[src/rtl/printer_preheat_if.sv]
// Panel/axis/heater signal bundle for the preheat sequencer.
// With PREHEAT_THERMAL_CHECK_EN defined, the bundle also carries temp_ok.
interface printer_preheat_if #(
  parameter int unsigned N_AXES = 3
) ();

  logic              start_btn;
  logic              abort;
  logic [1:0]        mat_sel;
  logic [N_AXES-1:0] home_sw;
`ifdef PREHEAT_THERMAL_CHECK_EN
  logic              temp_ok;
`endif
  logic [N_AXES-1:0] motor_en;
  logic              heat_bed;
  logic              heat_end;
  logic              busy;
  logic              ready;
  logic              error;
  logic [1:0]        err_code;
  logic [2:0]        state_o;

`ifdef PREHEAT_THERMAL_CHECK_EN
  modport master (
    output start_btn, abort, mat_sel, home_sw, temp_ok,
    input  motor_en, heat_bed, heat_end, busy, ready, error, err_code, state_o
  );

  modport slave (
    input  start_btn, abort, mat_sel, home_sw, temp_ok,
    output motor_en, heat_bed, heat_end, busy, ready, error, err_code, state_o
  );
`else
  modport master (
    output start_btn, abort, mat_sel, home_sw,
    input  motor_en, heat_bed, heat_end, busy, ready, error, err_code, state_o
  );

  modport slave (
    input  start_btn, abort, mat_sel, home_sw,
    output motor_en, heat_bed, heat_end, busy, ready, error, err_code, state_o
  );
`endif

endinterface

[src/rtl/printer_preheat_ctrl.sv]
// Pre-print sequencer: debounced start, axis homing, timed bed/hotend preheat.
// Optional PREHEAT_THERMAL_CHECK_EN gates HEAT_END exit and READY on temp_ok.
module printer_preheat_ctrl #(
  parameter int unsigned N_AXES     = 3,
  parameter int unsigned DEB_CYCLES = 4,
  parameter int unsigned T_W        = 16,
  parameter int unsigned T_BED      = 20,
  parameter int unsigned T_PLA      = 8,
  parameter int unsigned T_ABS      = 10,
  parameter int unsigned T_TPU      = 8,
  parameter int unsigned HOME_TO    = 64
) (
  input logic              clk,
  input logic              reset,
  printer_preheat_if.slave bus
);

  localparam int unsigned IDX_W = (N_AXES > 1) ? $clog2(N_AXES) : 1;
  localparam int unsigned DEB_W = $clog2(DEB_CYCLES + 1);

  localparam logic [IDX_W-1:0] IDX_LAST  = IDX_W'(N_AXES - 1);
  localparam logic [DEB_W-1:0] DEB_LAST  = DEB_W'(DEB_CYCLES - 1);
  localparam logic [T_W-1:0]   HOME_LAST = T_W'(HOME_TO - 1);
  localparam logic [T_W-1:0]   BED_LAST  = T_W'(T_BED - 1);
  localparam logic [T_W-1:0]   PLA_LAST  = T_W'(T_PLA - 1);
  localparam logic [T_W-1:0]   ABS_LAST  = T_W'(T_ABS - 1);
  localparam logic [T_W-1:0]   TPU_LAST  = T_W'(T_TPU - 1);
`ifdef PREHEAT_THERMAL_CHECK_EN
  localparam logic [T_W-1:0]   PLA_LIM   = T_W'(2 * T_PLA - 1);
  localparam logic [T_W-1:0]   ABS_LIM   = T_W'(2 * T_ABS - 1);
  localparam logic [T_W-1:0]   TPU_LIM   = T_W'(2 * T_TPU - 1);
`endif

  typedef enum logic [2:0] {
    StIdle    = 3'd0,
    StHoming  = 3'd1,
    StHeatBed = 3'd2,
    StHeatEnd = 3'd3,
    StReady   = 3'd4,
    StError   = 3'd5
  } state_e;

  // Start button synchroniser and debouncer
  logic             sync1_q, sync2_q;
  logic [DEB_W-1:0] deb_cnt_q;
  logic             fired_q;
  logic             start_p_q;

  always_ff @(posedge clk or posedge reset) begin
    if (reset) begin
      sync1_q   <= 1'b0;
      sync2_q   <= 1'b0;
      deb_cnt_q <= '0;
      fired_q   <= 1'b0;
      start_p_q <= 1'b0;
    end else begin
      sync1_q <= bus.start_btn;
      sync2_q <= sync1_q;
      if (!sync2_q) begin
        deb_cnt_q <= '0;
        fired_q   <= 1'b0;
        start_p_q <= 1'b0;
      end else if (!fired_q && (deb_cnt_q == DEB_LAST)) begin
        deb_cnt_q <= '0;
        fired_q   <= 1'b1;
        start_p_q <= 1'b1;
      end else begin
        start_p_q <= 1'b0;
        if (!fired_q) begin
          deb_cnt_q <= deb_cnt_q + 1'b1;
        end
      end
    end
  end

  // Sequencer state
  state_e            state_q, state_d;
  logic [IDX_W-1:0]  idx_q, idx_d;
  logic [T_W-1:0]    timer_q, timer_d;
  logic [1:0]        mat_q, mat_d;
  logic [1:0]        err_q, err_d;
  logic [N_AXES-1:0] motor_en_q;
  logic              heat_bed_q, heat_end_q, busy_q, ready_q, error_q;
  logic [T_W-1:0]    mat_last;
`ifdef PREHEAT_THERMAL_CHECK_EN
  logic              temp_low_q, temp_low_d;
  logic [T_W-1:0]    mat_limit;
`endif

  always_comb begin
    case (mat_q)
      2'b10:   mat_last = ABS_LAST;
      2'b11:   mat_last = TPU_LAST;
      default: mat_last = PLA_LAST;
    endcase
  end

`ifdef PREHEAT_THERMAL_CHECK_EN
  always_comb begin
    case (mat_q)
      2'b10:   mat_limit = ABS_LIM;
      2'b11:   mat_limit = TPU_LIM;
      default: mat_limit = PLA_LIM;
    endcase
  end
`endif

  always_comb begin
    state_d = state_q;
    idx_d   = idx_q;
    timer_d = timer_q;
    mat_d   = mat_q;
    err_d   = err_q;
`ifdef PREHEAT_THERMAL_CHECK_EN
    temp_low_d = 1'b0;
`endif
    if (bus.abort) begin
      state_d = StIdle;
      idx_d   = '0;
      err_d   = 2'b00;
    end else begin
      unique case (state_q)
        StIdle: begin
          if (start_p_q) begin
            if (bus.mat_sel != 2'b00) begin
              state_d = StHoming;
              mat_d   = bus.mat_sel;
              idx_d   = '0;
            end else begin
              state_d = StError;
              err_d   = 2'b01;
            end
          end
        end
        StHoming: begin
          // Switch high on the timeout cycle still counts as homed
          if (bus.home_sw[idx_q]) begin
            timer_d = '0;
            if (idx_q == IDX_LAST) begin
              state_d = StHeatBed;
              idx_d   = '0;
            end else begin
              idx_d = idx_q + 1'b1;
            end
          end else if (timer_q == HOME_LAST) begin
            state_d = StError;
            err_d   = 2'b10;
          end else begin
            timer_d = timer_q + 1'b1;
          end
        end
        StHeatBed: begin
          if (timer_q == BED_LAST) begin
            state_d = StHeatEnd;
          end else begin
            timer_d = timer_q + 1'b1;
          end
        end
        StHeatEnd: begin
`ifdef PREHEAT_THERMAL_CHECK_EN
          if ((timer_q >= mat_last) && bus.temp_ok) begin
            state_d = StReady;
          end else if (timer_q == mat_limit) begin
            state_d = StError;
            err_d   = 2'b11;
          end else begin
            timer_d = timer_q + 1'b1;
          end
`else
          if (timer_q == mat_last) begin
            state_d = StReady;
          end else begin
            timer_d = timer_q + 1'b1;
          end
`endif
        end
        StReady: begin
`ifdef PREHEAT_THERMAL_CHECK_EN
          if (!bus.temp_ok) begin
            if (temp_low_q) begin
              state_d = StError;
              err_d   = 2'b11;
            end else begin
              temp_low_d = 1'b1;
            end
          end
`endif
        end
        StError: begin
        end
        default: state_d = StIdle;
      endcase
    end
    if (state_d != state_q) begin
      timer_d = '0;
    end
  end

  // Outputs are decoded from the next state so they change on the entering edge
  always_ff @(posedge clk or posedge reset) begin
    if (reset) begin
      state_q    <= StIdle;
      idx_q      <= '0;
      timer_q    <= '0;
      mat_q      <= 2'b00;
      err_q      <= 2'b00;
      motor_en_q <= '0;
      heat_bed_q <= 1'b0;
      heat_end_q <= 1'b0;
      busy_q     <= 1'b0;
      ready_q    <= 1'b0;
      error_q    <= 1'b0;
`ifdef PREHEAT_THERMAL_CHECK_EN
      temp_low_q <= 1'b0;
`endif
    end else begin
      state_q    <= state_d;
      idx_q      <= idx_d;
      timer_q    <= timer_d;
      mat_q      <= mat_d;
      err_q      <= err_d;
      motor_en_q <= (state_d == StHoming) ? (N_AXES'(1) << idx_d) : '0;
      heat_bed_q <= state_d inside {StHeatBed, StHeatEnd, StReady};
      heat_end_q <= state_d inside {StHeatEnd, StReady};
      busy_q     <= state_d inside {StHoming, StHeatBed, StHeatEnd};
      ready_q    <= (state_d == StReady);
      error_q    <= (state_d == StError);
`ifdef PREHEAT_THERMAL_CHECK_EN
      temp_low_q <= temp_low_d;
`endif
    end
  end

  assign bus.motor_en = motor_en_q;
  assign bus.heat_bed = heat_bed_q;
  assign bus.heat_end = heat_end_q;
  assign bus.busy     = busy_q;
  assign bus.ready    = ready_q;
  assign bus.error    = error_q;
  assign bus.err_code = err_q;
  assign bus.state_o  = state_q;

endmodule

[src/flat_wrapper.sv]
// flat-port wrapper written by rule: the top's interface ports become plain ports
module printer_preheat_ctrl_flat 
#(
  parameter int unsigned N_AXES     = 3,
  parameter int unsigned DEB_CYCLES = 4,
  parameter int unsigned T_W        = 16,
  parameter int unsigned T_BED      = 20,
  parameter int unsigned T_PLA      = 8,
  parameter int unsigned T_ABS      = 10,
  parameter int unsigned T_TPU      = 8,
  parameter int unsigned HOME_TO    = 64
)
  (clk, reset, bus_start_btn, bus_abort, bus_mat_sel, bus_home_sw, bus_motor_en, bus_heat_bed, bus_heat_end, bus_busy, bus_ready, bus_error, bus_err_code, bus_state_o);
  printer_preheat_if #(.N_AXES(N_AXES)) bus_i ();
  input logic clk;
  input logic reset;
  input wire logic [$bits(bus_i.start_btn)-1:0] bus_start_btn;
  input wire logic [$bits(bus_i.abort)-1:0] bus_abort;
  input wire logic [$bits(bus_i.mat_sel)-1:0] bus_mat_sel;
  input wire logic [$bits(bus_i.home_sw)-1:0] bus_home_sw;
  output wire logic [$bits(bus_i.motor_en)-1:0] bus_motor_en;
  output wire logic [$bits(bus_i.heat_bed)-1:0] bus_heat_bed;
  output wire logic [$bits(bus_i.heat_end)-1:0] bus_heat_end;
  output wire logic [$bits(bus_i.busy)-1:0] bus_busy;
  output wire logic [$bits(bus_i.ready)-1:0] bus_ready;
  output wire logic [$bits(bus_i.error)-1:0] bus_error;
  output wire logic [$bits(bus_i.err_code)-1:0] bus_err_code;
  output wire logic [$bits(bus_i.state_o)-1:0] bus_state_o;
  assign bus_i.start_btn = bus_start_btn;
  assign bus_i.abort = bus_abort;
  assign bus_i.mat_sel = bus_mat_sel;
  assign bus_i.home_sw = bus_home_sw;
  assign bus_motor_en = bus_i.motor_en;
  assign bus_heat_bed = bus_i.heat_bed;
  assign bus_heat_end = bus_i.heat_end;
  assign bus_busy = bus_i.busy;
  assign bus_ready = bus_i.ready;
  assign bus_error = bus_i.error;
  assign bus_err_code = bus_i.err_code;
  assign bus_state_o = bus_i.state_o;
  printer_preheat_ctrl #(.N_AXES(N_AXES), .DEB_CYCLES(DEB_CYCLES), .T_W(T_W), .T_BED(T_BED), .T_PLA(T_PLA), .T_ABS(T_ABS), .T_TPU(T_TPU), .HOME_TO(HOME_TO)) u_core (.clk(clk), .reset(reset), .bus(bus_i));
endmodule
[config.mk]
export PLATFORM = asap7
export DESIGN_NAME = printer_preheat_ctrl_flat
export DESIGN_NICKNAME = d
export VERILOG_FILES = /design/src/rtl/printer_preheat_if.sv /design/src/rtl/printer_preheat_ctrl.sv /design/src/flat_wrapper.sv
export SDC_FILE = /design/constraint.sdc
export NUM_CORES = 1
export LEC_CHECK = 0
export BUFFER_PORTS_ARGS = -buffer_cell BUFx2_ASAP7_75t_R
export CAP_MARGIN = 20
export CORE_MARGIN = 1
export CORE_UTILIZATION = 29
export CORNER = TC
export DETAILED_ROUTE_END_ITERATION = 12
export PLACE_DENSITY_LB_ADDON = 0.25
export SLEW_MARGIN = 20
export SYNTH_ARGS = -nofsm -noshare
export SYNTH_HDL_FRONTEND = slang
export SYNTH_SLANG_ARGS = --single-unit
[constraint.sdc]
# times in ps, capacitances in fF
create_clock -name clk -period 370 [get_ports clk]
set_clock_uncertainty 20 [all_clocks]
set_input_delay 37 -clock clk [delete_from_list [all_inputs] [get_ports clk]]
set_output_delay 37 -clock clk [all_outputs]
set_load 2 [all_outputs]
# Word-level counts from Yosys, hierarchy flattened
# Index checks and enable logic that the tools add are counted.
[classes] add_sub_neg=3 n_lt_le_gt_ge=1 eq_ne=27 shift=1 muxes=39 bitwise_logic=1 reduce_logical=13
[ops] operator="2-to-1 mux 16 bit" count=6
[ops] operator="one-hot mux 16 bit (3 select lines)" count=1
[ops] operator="2-to-1 mux 3 bit" count=12
[ops] operator="2-to-1 mux 2 bit" count=10
[ops] operator="adder 16 x 1 -> 16 bit (second input constant)" count=1
[ops] operator="== test 16 x 4 -> 1 bit" count=1
[ops] operator="== test 16 x 5 -> 1 bit (second input constant)" count=1
[ops] operator="== test 16 x 6 -> 1 bit (second input constant)" count=1
[ops] operator="== test 3 x 2 -> 1 bit (second input constant)" count=5
[ops] operator="!= test 3 bit (second input constant)" count=5
[ops] operator="one-hot mux 3 bit (5 select lines)" count=1
[ops] operator="== test 3 bit (second input constant)" count=4
[ops] operator="AND reduction 5 bit" count=2
[ops] operator="nonzero test 3 bit" count=3
[ops] operator="one-hot mux 2 bit (2 select lines)" count=2
[ops] operator="== test 3 x 1 -> 1 bit (second input constant)" count=2
[ops] operator="!= test 3 x 2 -> 1 bit (second input constant)" count=2
[ops] operator="2-to-1 mux 1 bit" count=5
[ops] operator="== test 2 bit (second input constant)" count=2
[ops] operator="2-to-1 mux 4 bit" count=1
[ops] operator="!= test 4 x 3 -> 1 bit (second input constant)" count=1
[ops] operator="AND reduction 4 bit" count=1
[ops] operator="nonzero test 2 bit" count=2
[ops] operator="nonzero test 4 bit" count=1
[ops] operator="13 further kinds" count=13
[word_totals] regBits=40 in_bits=9 out_inout_bits=13 elab_cells=101

# Longest topological paths before layout
# Gate-level depths: netlist (run 1).
[logic_depth] word_depth=9 ltp_mapped=10 ltp_nobuf=8

# Worst setup path after synthesis (run 1)
# Ideal clock, no wire load.
[synth_path] kind="reg-to-reg" from="register u_core.timer_q[8]" to="register u_core.timer_q[14]" setup_ps=22.5 arrival_time_ps=355.4 required_time_ps=327.5 setup_slack_ps=-27.9 stages_incl_launch_ff=9 n_path_buf=1 synth_period_minus_slack_ps=397.9 cell_sequence="DFFASRHQNx1 -> AND4x2 -> NAND3x2 -> OR5x1 -> OA211x2 -> AO221x1 -> AO211x2 -> BUFx12f -> AOI21x1"
[synth_between] elab_chain_len=8 word_cells_on_any_way=24 cone_classes="1 x add/sub; 8 x eq/ne; 13 x mux; 2 x reduce/logical"
[synth_rtl] element="start, declared" line_no="printer_preheat_ctrl.sv:79" source="logic [T_W-1:0] timer_q, timer_d;"
[synth_rtl] element="start signal, assigned" line_no="printer_preheat_ctrl.sv:219" source="timer_q <= timer_d;"
[synth_rtl] element="== test 16 x 6 -> 1 bit" line_no="printer_preheat_ctrl.sv:145" source="end else if (timer_q == HOME_LAST) begin"
[synth_rtl] element="2-to-1 mux 3 bit" line_no="printer_preheat_ctrl.sv:145"
[synth_rtl] element="2-to-1 mux 3 bit" line_no="printer_preheat_ctrl.sv:137" source="if (bus.home_sw[idx_q]) begin"
[synth_rtl] element="one-hot mux 3 bit (5 select lines)" line_no="printer_preheat_ctrl.sv:122" source="unique case (state_q)"
[synth_rtl] element="2-to-1 mux 3 bit" line_no="printer_preheat_ctrl.sv:117" source="if (bus.abort) begin"
[synth_rtl] element="!= test 3 bit" line_no="printer_preheat_ctrl.sv:194" source="if (state_d != state_q) begin"
[synth_rtl] element="!= test 4 x 3 -> 1 bit (no line) (tied with other cells)"
[synth_rtl] element="AND reduction 5 bit (no line)"
# Several ways; a longest one is shown, not always the timed one. The select of a mux whose other input is x is not followed.
# A chain may end at the register's enable or synchronous reset.

# Worst setup path in the final report (run 1)
[layout_path] from="register u_core.timer_q[1]" to="register u_core.timer_q[14]"
# Same word-level chain as after synthesis.

==> flow_summary.ini, run 1 <==
[outcome]
status = finished, final reports clean

[pwr]
p_seq_share_pct = 38.4
clkPwrFrac_pct = 31.7
power.switching_uw = 83.2
combPwrFrac_pct = 29.9
ir_drop_mv = 1.92
power_leakage_uw = 0.0424
cellPowerDensity_nw_per_um2 = 5110
sw_frac_of_total_pct = 33.7
power.internal_uw = 164

[timing]
max_freq_ghz = 2.76
worstMarginPinSlew_ps = 173
setup_slack_ps = 7.72
grt_setup_unrepaired = true
fin_setup_tns_ps = 0
fin_crit_sh_pct = 97.9
min_period_ps = 362
max_slew_margin_pct = 46.0
hold_viol_final = 0
holdWs_ps = 10.6
drv_slew = 0
final-setup-viol-count = 0

[yosys]
yosysWarnings = 1
yosysUniqueCellTypes = 34
synthTopCellsByArea = DFFASRHQNx1 40%, AO21x1 6.0%, NAND2x1 5.1%, INVx1 4.9%, AOI21x1 4.9%
synthArstFlopShare_pct = 100
yosys.area.top_type = DFFASRHQNx1
avgSynthCellArea_um2 = 0.131
synth_ff_type = DFFASRHQNx1
synthCells = 291
syn_area_um2 = 38.1
ys_seq_elements = 40
ys_seq_area_share_pct = 39.8
synth_top_area_share_pct = 39.8

[clock_tree]
clock-root-buffer = BUFx4
path_clk_slew_ps = 23
clock_sinks = 40
numCtsBuffers = 5
cts_max_path_buffers = 2
cts_resized = 0
ctsHtreeMaxLevel = 2
tritoncts = done
clk_latency_ps = 56

[setup_path]
crit_top_cell = OR2x2
reg2reg_slack_ps = 8
cp.buffers_inverters = 1
cp_top_family = compound AO/OA/AOI/OAI gates
arrival_ps = 380
worstSetupPathType = reg2reg
cp-startpoint = u_core.timer_q[1]
crit_chain = OR2x2 > OR2x2 > OR5x1 > OA211x2 > AO221x1 > AO211x2 > BUFx6f > AOI21x1
startpoint_type = flop
r2r_cells = 8
cp_max_fo = 7
cp_slowest_cell = DFFASRHQNx1
cp_slowest_stage_delay_ps = 64
reg2reg_from = u_core.timer_q[1]
crit_cells = 8
worst_setup_path_end_kind = flop
cp.required_ps = 388

[floorplanning]
dieArea_um2 = 181
dieWidth_um = 13.5
initial_core_util_pct = 29.5
die_y_um = 13.5
ios = 22
core_um2 = 129
rows = 42

[grt]
grt_pass1_wl_um = 1330
grt_usage_pct = 5.67
overflow = 0
grt_pass1_vias = 2823
grt_max_degree = 23

[finish]
area_growth_pct = 26.9
diodes = 0
nets = 409
layout-drive-gt1-share_pct = 34.9
fin_util_pct = 37.4

[routing]
routedWlPerCell_um = 1.64
vias_per_cell = 6.04
drt-pass1-iter-count = 2
postRouteAntennaNets = 0
post-route-drc-count = 0
drt_iter0_markers = 48
vias = 2931
wirelength_um = 795

[run]
max_cap_violations = 0

[min_path]
hold_depth = 4
hp-start = bus_start_btn
hold_class = in2reg

[placement]
gp_congestion = 0.556
port_buffers = 21
dp_hpwl_um = 624
dp_slack_ps = 0.477
[timing repair]
item                                    4_1_cts  5_1_grt
endpoints found under the hold margin        18        0
hold buffers                                  9        0
endpoints found under the setup margin        0       22
setup buffers                                 0        3
[worst min-delay path, delay by kind of cell]
kind,cells,cell delay (ps)
buffers and inverters,4,66
[worst paths after layout]
check                                 endpoint
min reg2reg                     u_core.sync2_q
min                             u_core.sync1_q
min in group asynchronous   u_core.timer_q[15]
max in group asynchronous  u_core.deb_cnt_q[1]
max reg2reg                 u_core.timer_q[14]
max                         u_core.timer_q[14]
[cells by family (layout without fill, tap and decap cells)]
kind of cell,count (synthesis),after routing,synth area share [%]
xor gates and xnor gates,1,1,0.421
buffers and inverters,58,129,8.70
DFF,40,40,39.8
other,1,40,0.115
AOI/OAI and AO/OA,77,77,23.0
and+or+nand+nor,114,114,27.9
[placed cells by master (no fill, tap or decap), drive strengths merged, types with 2 or more instances in the layout]
master,netlist,routed
AND2,16,16
AND3,12,12
AND4,3,3
AND5,2,2
AO21,26,26
AO211,4,4
AO32,2,2
AOI21,16,16
AOI211,2,2
BUF,13,84
DFFASRHQN,40,40
INV,45,45
NAND2,22,22
NOR2,10,10
OA21,11,11
OA211,5,5
OAI21,7,7
OR2,10,10
OR3,21,21
OR4,15,15
OR5,2,2
TIEHI,1,40
[Yosys cell counts (2+ instances only)]
| library cell | instances |
|---|---|
| INVx1 | 43 |
| DFFASRHQNx1 | 40 |
| AO21x1 | 26 |
| NAND2x1 | 22 |
| OR3x1 | 21 |
| AND2x2 | 16 |
| AOI21x1 | 16 |
| OR4x1 | 13 |
| AND3x1 | 12 |
| OA21x2 | 11 |
| NOR2x1 | 10 |
| OR2x2 | 10 |
| BUFx2 | 8 |
| OAI21x1 | 7 |
| OA211x2 | 5 |
| AO211x2 | 4 |
| AND4x2 | 2 |
| AND5x1 | 2 |
| AO32x1 | 2 |
| AOI211x1 | 2 |
| BUFx3 | 2 |
| BUFx6f | 2 |
| INVx2 | 2 |
| OR4x2 | 2 |
| OR5x1 | 2 |
[metal layers]
layer	track usage, %	routed length (um)	vias to the layer above
M7	0	0	-
M6	0	0	0
M5	1.44	15	0
M4	1.71	41	12
M3	11.9	403	86
M2	12.4	335	1664
M1	-	-	1169
[area by class of cell]
| type | count | area [um2] |
|---|---|---|
| Sequential cell | 40 | 15.2 |
| Multi-Input combinational cell | 192 | 19.7 |
| Tap cell | 84 | 2.45 |
| Fill cell | 656 | 80.9 |
| Timing Repair Buffer | 76 | 6.44 |
| Clock buffer | 8 | 0.831 |
| Inverter | 45 | 2.00 |
| Tie cell | 40 | 1.75 |
[flip-flops by register name (all words and copies together), names as in the netlist]
register             cells
u_core.timer_q          16
u_core.bus.heat_end      1
u_core.bus.busy          1
u_core.start_p_q         1
u_core.sync1_q           1
u_core.bus.err_code      2
u_core.bus.ready         1
u_core.sync2_q           1
u_core.bus.state_o       3
u_core.mat_q             2
u_core.fired_q           1
u_core.idx_q             2
u_core.bus.heat_bed      1
u_core.bus.motor_en      3
u_core.bus.error         1
u_core.deb_cnt_q         3
[power by group through the flow]
stage | registers, uW | logic (uW) | clock network, uW
2_1_floorplan | 96.4 | 56.2 | 0
5_1_grt | 95.4 | 78.0 | 84.4
3_5_place_dp | 97.4 | 70.2 | 0
3_3_place_gp | 97.1 | 70.1 | 0
6_report | 94.7 | 73.8 | 78.2
4_1_cts | 94.8 | 72.0 | 80.9
[through the flow]
stage | total power (uW) | instances | cell area [um2]
global route | 258 | 485 | 48.3
floorplan | 153 | 330 | 40.0
detailed placement | 168 | 465 | 46.5
finish | 247 | 485 | 48.3
global placement | 167 | 465 | 46.5
CTS | 248 | 482 | 48.0
Power figures use the tool's default switching activity.
==> run 2, diff against run 1 <==
--- a/config.mk
+++ b/config.mk
@@ -8,10 +8,11 @@
 export BUFFER_PORTS_ARGS = -buffer_cell BUFx2_ASAP7_75t_R
 export CAP_MARGIN = 20
 export CORE_MARGIN = 1
-export CORE_UTILIZATION = 29
+export CORE_UTILIZATION = 55
 export CORNER = TC
 export DETAILED_ROUTE_END_ITERATION = 12
 export PLACE_DENSITY_LB_ADDON = 0.25
+export REMOVE_ABC_BUFFERS = 1
 export SLEW_MARGIN = 20
 export SYNTH_ARGS = -nofsm -noshare
 export SYNTH_HDL_FRONTEND = slang
==> run 2 against run 1 <==
  * Clock power fell by 8.7%
  * Worst setup slack got worse by 4.9 ps
  * Combinational power decreased by 3.4%
  * Global-route usage up 2.9 points
  * Worst hold slack got worse by 3.4 ps
  * Critical path type unchanged
==> flow_summary.ini, run 2 (synthesis gave the netlist of run 1 again) <==
[outcome]
status = finished, final reports clean

[routing]
postRouteAntennaNets = 0
wl_m2_um = 268
drt_iter0_markers = 30
drt-pass1-iter-count = 4
vias_per_cell = 6.54
routedWlPerCell_um = 1.59
vias = 2997
post-route-drc-count = 0
highest_layer = M5
wl_m3_um = 375
wirelength_um = 730
wl_m4_um = 72

[setup_path]
cp.required_ps = 386
endpoint = u_core.bus.heat_bed
reg2reg_from = u_core.timer_q[0]
cp-startpoint = u_core.timer_q[0]
worst_setup_path_end_kind = flop
r2r_end = u_core.bus.heat_bed
worstSetupPathType = reg2reg
r2r_cells = 8
startpoint_type = flop
reg2reg_slack_ps = 3
cp_max_fo = 6
arrival_ps = 384

[placement]
gp_congestion = 0.569
port_buffers = 21
dp_hpwl_um = 535

[floorplanning]
dieWidth_um = 10.3
ios = 22
dieArea_um2 = 106
die_y_um = 10.3
initial_core_util_pct = 56.9
core_um2 = 66.9
rows = 30

[clock_tree]
numCtsBuffers = 5
clock_sinks = 40
clock-root-buffer = BUFx2
ctsHtreeMaxLevel = 2
cts_max_path_buffers = 2
path_clk_slew_ps = 39
clk_latency_ps = 55
tritoncts = done

[timing]
grt_setup_unrepaired = true
worstMarginPinSlew_ps = 122
hold_viol_final = 0
drv_slew = 0
holdWs_ps = 7.25
max_freq_ghz = 2.72
min_period_ps = 367
final-setup-viol-count = 0
fin_crit_sh_pct = 99.2
max_slew_margin_pct = 62.0

[finish]
nets = 406
final_common_cell = INVx1
diodes = 0
layout_common_cells = 43 x INVx1, 40 x BUFx3, 40 x DFFASRHQNx1, 40 x TIEHIx1, 36 x BUFx2
fillerInstances = 371
area_growth_pct = 23.8
regMostFlops = u_core.timer_q
largest_reg_flops = 16
layout-drive-gt1-share_pct = 34.2

[grt]
grt_pass1_wl_um = 1210
overflow = 0
grt_max_degree = 41
grt_usage_pct = 8.52
grt_pass1_vias = 2714

[run]
max_cap_violations = 0

[min_path]
hold_class = in2reg
hp-start = bus_start_btn

[pwr]
finalPower_uw = 237
power_leakage_uw = 0.0416
cellPowerDensity_nw_per_um2 = 5040
ir_drop_mv = 1.46
-- run 2: cell count changes in the layout (fill, tap and decap cells not counted), sizes merged --
| cell | previous run | this run |
|---|---|---|
| BUF | 84 | 80 |
| INV | 45 | 46 |
-- run 2: stage by stage --
step	instance area, um2	TNS [ps]	worst slack, ps	cells	utilization, %
3_3_place_gp	44.7	0	0.383	430	66.8
3_5_place_dp	44.7	-96.8	-8.55	430	66.8
4_1_cts	46.5	0	3.08	452	69.5
6_report	47.1	0	2.81	458	70.4
5_1_grt	47.1	-5.70	-4.29	458	70.4
2_1_floorplan	38.4	-433	-30.9	317	-
-- run 2: critical path, stage by stage, from the launching register on --
cell and delay (ps):
DFFASRHQNx1 71, BUFx6f 26, OR4x1 48, OR4x1 43
AO211x2 29, OA22x2 26, OA21x2 28, OR3x1 41
NAND2x1 15
-- run 2: where the power goes --
part | total, uW | switching (uW) | internal, uW
registers | 94.7 | 6.27 | 88.4
logic | 71.3 | 37.1 | 34.2
clock network | 71.4 | 42.6 | 28.8
-- run 2: how the worst min path moves through the flow --
stage	endpoint	slack [ps]	cells past startpoint
2_1_floorplan	u_core.sync1_q	7	0
3_3_place_gp	u_core.sync1_q	22	1
3_5_place_dp	u_core.sync1_q	22	1
4_1_cts	u_core.sync1_q	4	4
5_1_grt	u_core.sync1_q	3	4
6_report	u_core.sync1_q	7	4
-- run 2: layout make-up --
type / instances / area [um2] / area share (%)
clock inverters: 1 / 0.0729 / 0.155
well taps: 60 / 1.75 / 3.72
tie cells: 40 / 1.75 / 3.72
multi-input cells: 192 / 19.6 / 41.6
inverters: 45 / 2.00 / 4.24
clock buffers: 7 / 0.642 / 1.36
flip-flops and latches: 40 / 15.2 / 32.2
repair buffers: 73 / 6.12 / 13.0
-- run 2: what timing repair did --
| item | in CTS | in global routing |
|---|---|---|
| hold buffers | 9 | 0 |
| gates resized for setup | 0 | 1 |
| setup endpoints to repair | 16 | 18 |
| setup buffers | 5 | 6 |
| pin swaps | 2 | 5 |
| hold endpoints to repair | 36 | 0 |
-- run 2: metal layers --
layer / vias to the layer above / GRT usage, %
M1: 1163 / -
M2: 1625 / 19.8
M3: 189 / 17.5
M4: 20 / 2.17
M5: 0 / 1.91
M6: 0 / 0
M7: - / 0
==> run 3, diff against run 2 <==
--- a/config.mk
+++ b/config.mk
@@ -6,12 +6,14 @@
 export NUM_CORES = 1
 export LEC_CHECK = 0
 export BUFFER_PORTS_ARGS = -buffer_cell BUFx2_ASAP7_75t_R
-export CAP_MARGIN = 20
+export CAP_MARGIN = 40
+export CELL_PAD_IN_SITES_DETAIL_PLACEMENT = 2
+export CELL_PAD_IN_SITES_GLOBAL_PLACEMENT = 2
 export CORE_MARGIN = 1
-export CORE_UTILIZATION = 55
+export CORE_UTILIZATION = 36
 export CORNER = TC
 export DETAILED_ROUTE_END_ITERATION = 12
-export PLACE_DENSITY_LB_ADDON = 0.25
+export PLACE_DENSITY = 0.76
 export REMOVE_ABC_BUFFERS = 1
 export SLEW_MARGIN = 20
 export SYNTH_ARGS = -nofsm -noshare
==> run 3 against run 2 <==
  * Via count is 1.9% higher
  * Combinational power is 4.2% higher
  * Largest cell class unchanged
  * Utilization is 23 points lower
  * Count of clock-buffer cells in the layout stayed put
  * Power is 1.2% higher
  * Critical path depth stayed put
==> flow_summary.ini, run 3 (synthesis gave the netlist of run 1 again) <==
[floorplanning]
die_y_um = 12.3
ios = 22
dieArea_um2 = 151
core_um2 = 102
initial_core_util_pct = 37.3
rows = 37
dieWidth_um = 12.3

[routing]
wirelength_um = 935
vias_per_cell = 6.33
drt_iter0_markers = 120
wl_m4_um = 60
postRouteAntennaNets = 0
highest_layer = M5
wl_m3_um = 471
post-route-drc-count = 0
wl_m2_um = 387
vias = 3053
routedWlPerCell_um = 1.94
drt-pass1-iter-count = 3

[setup_path]
cp_slowest_cell = DFFASRHQNx1
cp_slowest_stage_delay_ps = 70
cp.required_ps = 386
cp_top_family = compound AO/OA/AOI/OAI gates
arrival_ps = 382
startpoint_type = flop
cp_max_fo = 8
worst_setup_path_end_kind = flop
r2r_end = u_core.timer_q[12]
worstSetupPathType = reg2reg
r2r_cells = 8
reg2reg_slack_ps = 4
crit_top_cell = OR2x2
reg2reg_from = u_core.timer_q[1]
crit_chain = OR2x2 > OR2x2 > OR5x1 > OA211x2 > AO221x1 > AO211x2 > BUFx6f > AOI21x1
cp.buffers_inverters = 1

[timing]
max_slew_margin_pct = 61.0
worstMarginPinSlew_ps = 125
hold_viol_final = 0
min_period_ps = 366
fin_crit_sh_pct = 99.0
fin_setup_tns_ps = 0
max_freq_ghz = 2.73
drv_slew = 0
setup_slack_ps = 3.57
grt_setup_unrepaired = true
final-setup-viol-count = 0

[clock_tree]
numCtsBuffers = 5
clk_latency_ps = 56
path_clk_slew_ps = 39
clock_sinks = 40
ctsHtreeMaxLevel = 2
cts_max_path_buffers = 2
clock-root-buffer = BUFx2
tritoncts = done

[finish]
nets = 416
stdcell_count = 482
regMostFlops = u_core.timer_q
final_common_cell = BUFx3
postLayoutCellArea_um2 = 48.4
largest_reg_flops = 16
layout_common_cells = 49 x BUFx3, 43 x INVx1, 40 x DFFASRHQNx1, 40 x TIEHIx1, 36 x BUFx2
layout-drive-gt1-share_pct = 35.8
diodes = 0
area_growth_pct = 27.3

[grt]
grt_max_degree = 41
grt_usage_pct = 8.01
grt_pass1_vias = 3028
overflow = 0
grt_pass1_wl_um = 1530

[outcome]
status = finished, final reports clean

[placement]
dp_slack_ps = -3.26
dpl.cell_count = 462
port_buffers = 21
dp_hpwl_um = 739
placedInstanceArea_um2 = 46.7
gp_congestion = 0.582

[run]
max_cap_violations = 0

[pwr]
power_leakage_uw = 0.0437
ir_drop_mv = 1.63
cellPowerDensity_nw_per_um2 = 4960

[min_path]
hold-path-endpoint = u_core.sync1_q
hold_class = in2reg
hp-start = bus_start_btn
hold_depth = 4
-- run 3: cell types whose count changed in the layout (fill, tap and decap cells not counted) --
cell,delta
BUFx3,+9
BUFx6f,+1
-- run 3: tightest hold or removal path, stage by stage --
cell,delay [ps]
BUFx2,15
BUFx2,17
BUFx2,17
BUFx2,17
-- run 3: report_power, final --
part | total, uW | internal [uW] | switching (uW) | leakage [uW]
Clock | 71.3 | 28.8 | 42.5 | 0.000793
Combinational | 74.3 | 35.4 | 38.9 | 0.0370
Sequential | 94.8 | 88.4 | 6.32 | 0.00592
-- run 3: final cells by class --
type | count | area (um2)
Tap cell | 74 | 2.16
Timing Repair Buffer | 83 | 7.06
Inverter | 45 | 2.00
Fill cell | 731 | 53.5
Clock inverter | 1 | 0.0729
Tie cell | 40 | 1.75
Multi-Input combinational cell | 192 | 19.6
Clock buffer | 7 | 0.642
Sequential cell | 40 | 15.2
-- run 3: repair_timing --
| item | 4_1_cts | 5_1_grt |
|---|---|---|
| endpoints found under the hold margin | 16 | 0 |
| resized for setup | 1 | 1 |
| setup endpoints to repair | 14 | 22 |
| hold buffers | 9 | 0 |
| setup buffers | 2 | 1 |
| pin swaps | 4 | 7 |
-- run 3: worst max-delay path by stage --
stage / start / to / slack (ps) / depth (start not counted)
6_report: u_core.timer_q[1] / u_core.timer_q[12] / 4 / 8
2_1_floorplan: u_core.bus.state_o[0] / u_core.timer_q[10] / -31 / 7
3_5_place_dp: u_core.timer_q[9] / u_core.timer_q[12] / -3 / 8
5_1_grt: u_core.timer_q[1] / u_core.timer_q[12] / -6 / 8
3_3_place_gp: u_core.timer_q[9] / u_core.timer_q[12] / 5 / 8
4_1_cts: u_core.timer_q[1] / u_core.bus.heat_bed / 1 / 8
-- run 3: metal layers --
metal | track usage [%] | vias to the layer above
M1 | - | 1183
M2 | 18.9 | 1725
M3 | 16.6 | 128
M4 | 1.62 | 17
M5 | 1.76 | 0
M6 | 0 | 0
M7 | 0 | -
-- run 3: stage by stage --
stage | hold WS [ps] | power, uW | util (%)
finish | 5.28 | 240 | 47.5
global route | 0.545 | 251 | 47.5
CTS | 1.74 | 242 | 47.4
detailed placement | 22.5 | 170 | 45.8
global placement | 22.5 | 168 | 45.8
floorplan | 6.62 | 145 | -
